--- config.mk ---
export PLATFORM = ihp-sg13g2
export DESIGN_NAME = bcd_seq_add_ctrl
export DESIGN_NICKNAME = d
export VERILOG_FILES = /design/src/rtl/bcd_seq_add_ctrl.sv
export SDC_FILE = /design/constraint.sdc
export NUM_CORES = 1
export LEC_CHECK = 0
export BUFFER_PORTS_ARGS = -buffer_cell sg13g2_buf_1
export CAP_MARGIN = 25
export CORE_AREA = 18 18 107 132
export CTS_BUF_LIST = sg13g2_buf_8 sg13g2_buf_16
export DETAILED_ROUTE_END_ITERATION = 6
export DIE_AREA = 0 0 125 150
export PLACE_DENSITY_LB_ADDON = 0.15
export RECOVER_POWER = 50
export SLEW_MARGIN = 20
export SYNTH_ARGS = -nofsm -noshare
export SYNTH_HDL_FRONTEND = slang
export SYNTH_SLANG_ARGS = --single-unit
--- constraint.sdc ---
create_clock -name clk -period 1.2 [get_ports clk]
set_input_delay 0.12 -clock clk [delete_from_list [all_inputs] [get_ports clk]]
set_output_delay 0.12 -clock clk [all_outputs]
set_load 0.02 [all_outputs]
--- src/rtl/bcd_seq_add_ctrl.sv ---
`default_nettype none
// ============================================================================
//  Module   : bcd_seq_add_ctrl
//  Purpose  : Sequential multi-digit BCD adder controller. Adds two packed BCD
//             operands one digit per clock using an external combinational
//             one-digit BCD adder, ripple-carrying between digits.
//  Ports    : clk, rst (async, active-high)
//             start          - request an addition (accepted in IDLE/DONE)
//             op_a, op_b     - packed BCD operands, digit 0 in bits [3:0]
//             cin            - carry into digit 0
//             busy           - high while digits are being added
//             done           - one-cycle completion pulse
//             sum, cout      - packed BCD result and top-digit carry
//             err            - invalid operand digit or bad adder response
//             dig_a/b/c      - operand digits and carry to the digit adder
//             dig_s1/s0      - tens/units digit returned by the digit adder
//  Revision : 1.0 - initial release
// ============================================================================
module bcd_seq_add_ctrl #(
  parameter int NDIG = 4
) (
  input  logic              clk,
  input  logic              rst,
  input  logic              start,
  input  logic [4*NDIG-1:0] op_a,
  input  logic [4*NDIG-1:0] op_b,
  input  logic              cin,
  output logic              busy,
  output logic              done,
  output logic [4*NDIG-1:0] sum,
  output logic              cout,
  output logic              err,
  output logic [3:0]        dig_a,
  output logic [3:0]        dig_b,
  output logic              dig_c,
  input  logic [3:0]        dig_s1,
  input  logic [3:0]        dig_s0
);

  localparam int IW = (NDIG > 1) ? $clog2(NDIG) : 1;
  localparam logic [IW-1:0] LAST_IDX = IW'(NDIG - 1);

  typedef enum logic [1:0] {
    S_IDLE = 2'd0,
    S_ADD  = 2'd1,
    S_DONE = 2'd2
  } state_t;

  state_t            state_q, state_d;
  logic [IW-1:0]     idx_q, idx_d;
  logic              carry_q, carry_d;
  logic [4*NDIG-1:0] a_q, a_d;
  logic [4*NDIG-1:0] b_q, b_d;
  logic [4*NDIG-1:0] sum_q, sum_d;
  logic              cout_q, cout_d;
  logic              err_q, err_d;

  // Digit position of the current idx within the packed operands.
  logic [IW+1:0]     bit_pos;
  assign bit_pos = {idx_q, 2'b00};

  // Any digit above 9 on the incoming operands marks them unusable.
  logic [NDIG-1:0]   bad_dig;
  logic              bad_any;

  for (genvar i = 0; i < NDIG; i++) begin : g_chk
    assign bad_dig[i] = (op_a[4*i +: 4] > 4'd9) || (op_b[4*i +: 4] > 4'd9);
  end
  assign bad_any = |bad_dig;

  logic accept;
  assign accept = start && (state_q != S_ADD);

  always_comb begin
    state_d = state_q;
    idx_d   = idx_q;
    carry_d = carry_q;
    a_d     = a_q;
    b_d     = b_q;
    sum_d   = sum_q;
    cout_d  = cout_q;
    err_d   = err_q;

    case (state_q)
      S_IDLE, S_DONE: begin
        state_d = S_IDLE;
        if (accept) begin
          a_d     = op_a;
          b_d     = op_b;
          carry_d = cin;
          idx_d   = '0;
          sum_d   = '0;
          cout_d  = 1'b0;
          err_d   = 1'b0;
          if (bad_any) begin
            err_d   = 1'b1;
            state_d = S_DONE;
          end else begin
            state_d = S_ADD;
          end
        end
      end
      S_ADD: begin
        sum_d[bit_pos +: 4] = dig_s0;
        carry_d             = dig_s1[0];
        idx_d               = idx_q + 1'b1;
        // A misbehaving digit adder is flagged but the sequence still runs out.
        if ((dig_s1 > 4'd1) || (dig_s0 > 4'd9)) begin
          err_d = 1'b1;
        end
        if (idx_q == LAST_IDX) begin
          cout_d  = dig_s1[0];
          idx_d   = '0;
          state_d = S_DONE;
        end
      end
      default: state_d = S_IDLE;
    endcase
  end

  always_ff @(posedge clk or posedge rst) begin
    if (rst) begin
      state_q <= S_IDLE;
      idx_q   <= '0;
      carry_q <= 1'b0;
      a_q     <= '0;
      b_q     <= '0;
      sum_q   <= '0;
      cout_q  <= 1'b0;
      err_q   <= 1'b0;
    end else begin
      state_q <= state_d;
      idx_q   <= idx_d;
      carry_q <= carry_d;
      a_q     <= a_d;
      b_q     <= b_d;
      sum_q   <= sum_d;
      cout_q  <= cout_d;
      err_q   <= err_d;
    end
  end

  assign busy = (state_q == S_ADD);
  assign done = (state_q == S_DONE);
  assign sum  = sum_q;
  assign cout = cout_q;
  assign err  = err_q;

  // Digit adder is fed only while adding; idle outputs are held at zero.
  assign dig_a = busy ? a_q[bit_pos +: 4] : 4'd0;
  assign dig_b = busy ? b_q[bit_pos +: 4] : 4'd0;
  assign dig_c = busy ? carry_q : 1'b0;

endmodule
`default_nettype wire

## Word level (Yosys, flattened, before mapping)

Index checks and enable logic that the tools add are counted.

| cells by class | value |
|---|---|
| shift-type cells | 4 |
| eq/ne operators | 7 |
| reductions and logical operators | 14 |
| magnitude comparators | 10 |
| mux-type cells | 22 |
| $add $sub $neg | 2 |

Operator list:

| operator | number |
|---|---|
| greater-than comparator 4 bit (second input constant) | 9 |
| one-hot mux 16 bit (2 select lines) | 1 |
| variable part select 16 x 5 -> 4 bit | 2 |
| bitwise mux 16 bit | 1 |
| 2-to-1 mux 16 bit | 1 |
| variable shift 4 x 6 -> 16 bit (first input constant) | 1 |
| variable part select 4 x 6 -> 16 bit | 1 |
| 2-to-1 mux 2 bit | 5 |
| 2-to-1 mux 4 bit | 2 |
| one-hot mux 2 bit (2 select lines) | 2 |
| 2-to-1 mux 1 bit | 7 |
| inequality test 2 x 1 -> 1 bit (second input constant) | 3 |
| negation 4 -> 6 bit | 1 |
| one-hot mux 1 bit (2 select lines) | 3 |
| AND reduction 3 bit | 2 |
| logical OR 1 bit | 5 |
| equality test 2 bit (second input constant) | 2 |
| greater-than comparator 4 x 1 -> 1 bit (second input constant) | 1 |
| AND reduction 2 bit | 2 |
| OR reduction 4 bit | 1 |
| adder 2 x 1 -> 2 bit (second input constant) | 1 |
| equality test 2 x 1 -> 1 bit (second input constant) | 1 |
| logical NOT 2 bit | 1 |
| inequality test 2 bit (second input constant) | 1 |
| 3 further kinds | 3 |

| storage, ports and cells | value |
|---|---|
| input bits | 44 |
| logic and storage cells | 67 |
| flip-flop bits (word level) | 55 |
| output and inout bits | 29 |

## Depth between registers and ports, before layout

| logic depth | value |
|---|---|
| depth in word-level cells | 6 |
| mapped depth | 5 |
| gate-level depth less buffers | 5 |

## Worst setup path before layout

Ideal clock, no wire load.

| timing path | value |
|---|---|
| kind | register to output |
| from | reg idx_q[0] |
| to | out dig_a[0] |
| buffers on the path | 1 |
| setup slack | 0.362 ns |
| stages on the path, launching flop included | 4 |
| required time | 1.080 ns |
| arrival | 0.718 ns |
| cells stage by stage | dfrbpq_1 -> buf_4 -> mux4_1 -> and2_1 |

| between the ends | value |
|---|---|
| longest elaborated chain between the ends | 2 |

Ends and longest elaborated chain:

| what | line | text |
|---|---|---|
| from (decl) | 50 | `logic [IW-1:0] idx_q, idx_d;` |
| from (signal assigned) | 133 | `idx_q <= idx_d;` |
| variable part select 16 x 5 -> 4 bit | 150 | `assign dig_a = busy ? a_q[bit_pos +: 4] : 4'd0;` |
| 2-to-1 mux 4 bit | 150 |  |
| to (decl) | 33 | `output logic [3:0] dig_a,` |

No other way between the ends.

## Worst setup path after layout

| timing path | value |
|---|---|
| from | reg idx_q[0] |
| to | out dig_b[3] |

| between the ends | value |
|---|---|
| longest elaborated chain between the ends | 2 |

Ends and longest elaborated chain:

| what | line | text |
|---|---|---|
| variable part select 16 x 5 -> 4 bit | 151 | `assign dig_b = busy ? b_q[bit_pos +: 4] : 4'd0;` |
| 2-to-1 mux 4 bit | 151 |  |
| to (decl) | 34 | `output logic [3:0] dig_b,` |

No other way between the ends.

==> metrics.csv <==
stage,metric,value,unit
run,drv_cap,0,
detailed_routing,drtIter0Drc,67,
worst_hold_path,whs_path_depth,2,
timing,hold_viol,0,
setup_path,r2r-start,state_q[0],
pwr,peakVddDrop,4.47,mV
timing,min_period,1070,ps
timing,report.final.slew_viol_count,0,
timing,slew_headroom,89.6,%
placement,dp_hpwl,6.95,mm
setup_path,critPathRequiredTime,1080,ps
final_layout,final_cell_mix,"buf_1, dfrbpq_1, mux2_1, nand2_1, o21ai_1",
global_routing,antenna_found_initial,0,
cts,clockBufferDepth,2,
yosys,syn-num-nets,242,
timing,rsz0062_at_grt,false,
cts,clkLatencyLatePin,170,ps
floorplan,dieArea,18800,um2
cts,hold_buffers,0,
setup_path,critPathArrivalTime,950,ps
final_layout,nets,343,
worst_hold_path,holdPathEnd,b_q[12],
detailed_routing,wl_metal3,3.82,mm
timing,max_freq,934,MHz
global_routing,grt_first_pass_wirelength,12.9,mm
setup_path,crit_buf_inv,2,
detailed_routing,routed_wl,8.38,mm
yosys,synth_area_per_cell,23.2,um2
floorplan,ios,73,
floorplan,nWellTaps,0,
final_layout,antenna_cells,0,
detailed_routing,drc,0,
setup_path,r2r_end,sum[5],
placement,dpl-instance-area,5190,um2
yosys,syn_area,4590,um2
floorplan,die_y,150,um
cts,path_clk_slew,30,ps
global_routing,track_usage,6.34,%
cts,root_buffer,buf_8,
detailed_routing,viasPerCell,5.79,
pwr,p_per_area,720,nW/um2
global_routing,grt_max_degree,9,
final_layout,layout.cells.most_common,buf_1,
timing,setup_viol,0,
timing,setup_tns,0,ps
yosys,yosys_warnings,1,
timing,skew,3.07,ps
final_layout,fin_area,5420,um2
worst_hold_path,min_path_type,in -> reg,
detailed_routing,wire_per_inst,28.1,um
final_layout,final-seq-area,2700,um2
setup_path,cp_cell_sequence,buf_4 > mux4_1 > and2_1 > buf_1,
placement,place.gp.congestion,0.518,
final_layout,multiInputGateArea,1730,um2
pwr,power,3.90,mW
placement,portBuffers,72,
floorplan,core,9680,um2
detailed_routing,wl_metal2,4.49,mm
floorplan,rows,29,
setup_path,max_stage_delay,240,ps
detailed_routing,wl_metal4,67,um
setup_path,reg2regPathDepth,6,
setup_path,crit_family,buffers and inverters,
outcome,status,completed,
cts,htree_levels,3,
final_layout,drive_above_1_share,8.39,%
setup_path,worstSetupPathType,reg -> out,
final_layout,postLayoutCoreUtil,55.9,%
cts,cts_buffers,9,
setup_path,slowest_stage,mux4_1,
cts,cts_tree,built,
cts,clock-sinks,55,
yosys,ys_seq_elements,55,
pwr,p_leak,295,nW
detailed_routing,postRouteAntennaNets,0,
setup_path,start_kind,flip-flop,
yosys,synth.distinct_cells,25,
timing,worst_pin_slew,260,ps
global_routing,grt.overflow.total,0,
final_layout,syn_to_final_growth,17.9,%
detailed_routing,first_pass_iters,4,
setup_path,cp-end-kind,primary output,
worst_hold_path,hp-start,op_b[12],
floorplan,die_w,125,um
yosys,seq_area_frac_synth,58.7,%
setup_path,cp_max_fo,8,
setup_path,r2r_slack,230,ps
detailed_routing,num_vias,1725,
yosys,netlist_instances,198,
final_layout,fill_cells,528,
timing,drv_fanout,0,
global_routing,grt_pass1_vias,1866,
floorplan,start_util,47.4,%
timing,period_share,89.3,%
## logic make-up after synthesis
family | after synthesis | share of synthesized area (%)
compound gates | 28 | 5.73
buf+inv | 16 | 3.75
flops | 55 | 58.7
mux | 45 | 21.3
simple gates | 54 | 10.6
## worst max-delay path by stage
stage,from,endpoint,slack (ps),cells after the start
final,idx_q[0],dig_b[3],130,4
after global routing,idx_q[0],dig_b[3],50,4
after CTS,state_q[0],dig_b[3],40,5
after detailed placement,op_a[6],err,160,5
after global placement,op_a[6],err,170,5
after floorplan,idx_q[0],dig_a[0],360,3
## state kept, by name, indices dropped and copies added (netlist names)
name	cells
a_q	16
b_q	16
sum	16
idx_q	2
state_q	2
carry_q	1
cout	1
err	1
## stage by stage
step | instances | hold slack, ps | setup WS (ps)
4_1_cts | 296 | 126 | 36.8
5_1_grt | 298 | 125 | 45.9
3_3_place_gp | 286 | 272 | 168
2_1_floorplan | 198 | 216 | 362
3_5_place_dp | 286 | 275 | 164
6_report | 298 | 134 | 129
## what timing repair did
action	in CTS	in global routing
setup buffers	0	2
setup endpoints to repair	0	8
resized for setup	0	3
## Yosys cell counts
master    number  area (um2)
dfrbpq_1      55        2690
mux2_1        37         671
nand2_1       25         181
o21ai_1       24         218
and2_1        10        90.7
inv_1          8        43.5
mux4_1         8         305
nor2b_1        6        54.4
buf_8          3        70.8
a21o_1         2        25.4
buf_2          2        18.1
buf_4          2        29.0
nand2b_1       2        18.1
nor2_2         2        21.8
nor3_2         2        32.7
a21oi_1        1        9.07
a22oi_1        1        10.8
and3_1         1        12.7
and4_1         1        14.5
inv_4          1        10.9
nand2_2        1        10.9
nand2b_2       1        14.5
nand4_1        1        10.9
nor2b_2        1        12.7
nor4_1         1        10.9
## final cells by class
class	count	area share, %
timing repair buffer	97	13.3
clock inverter	1	0.101
inverter	9	1.01
sequential	55	49.8
multi-input combinational	127	31.9
clock buffer	9	3.92
## per-layer routing
layer	track usage (%)	vias up	part of all wire [%]
Metal1	-	949	-
Metal3	9.80	13	46
Metal2	16.5	763	54
Metal5	0	-	0
Metal4	0	0	0.80
## power breakdown
part | total, mW | internal (mW) | switching (mW)
registers | 2.66 | 2.61 | 0.0470
clock network | 0.963 | 0.554 | 0.409
logic | 0.278 | 0.158 | 0.119
total | 3.90 | 3.32 | 0.575
Note: power is estimated with default switching activity, not from simulation.
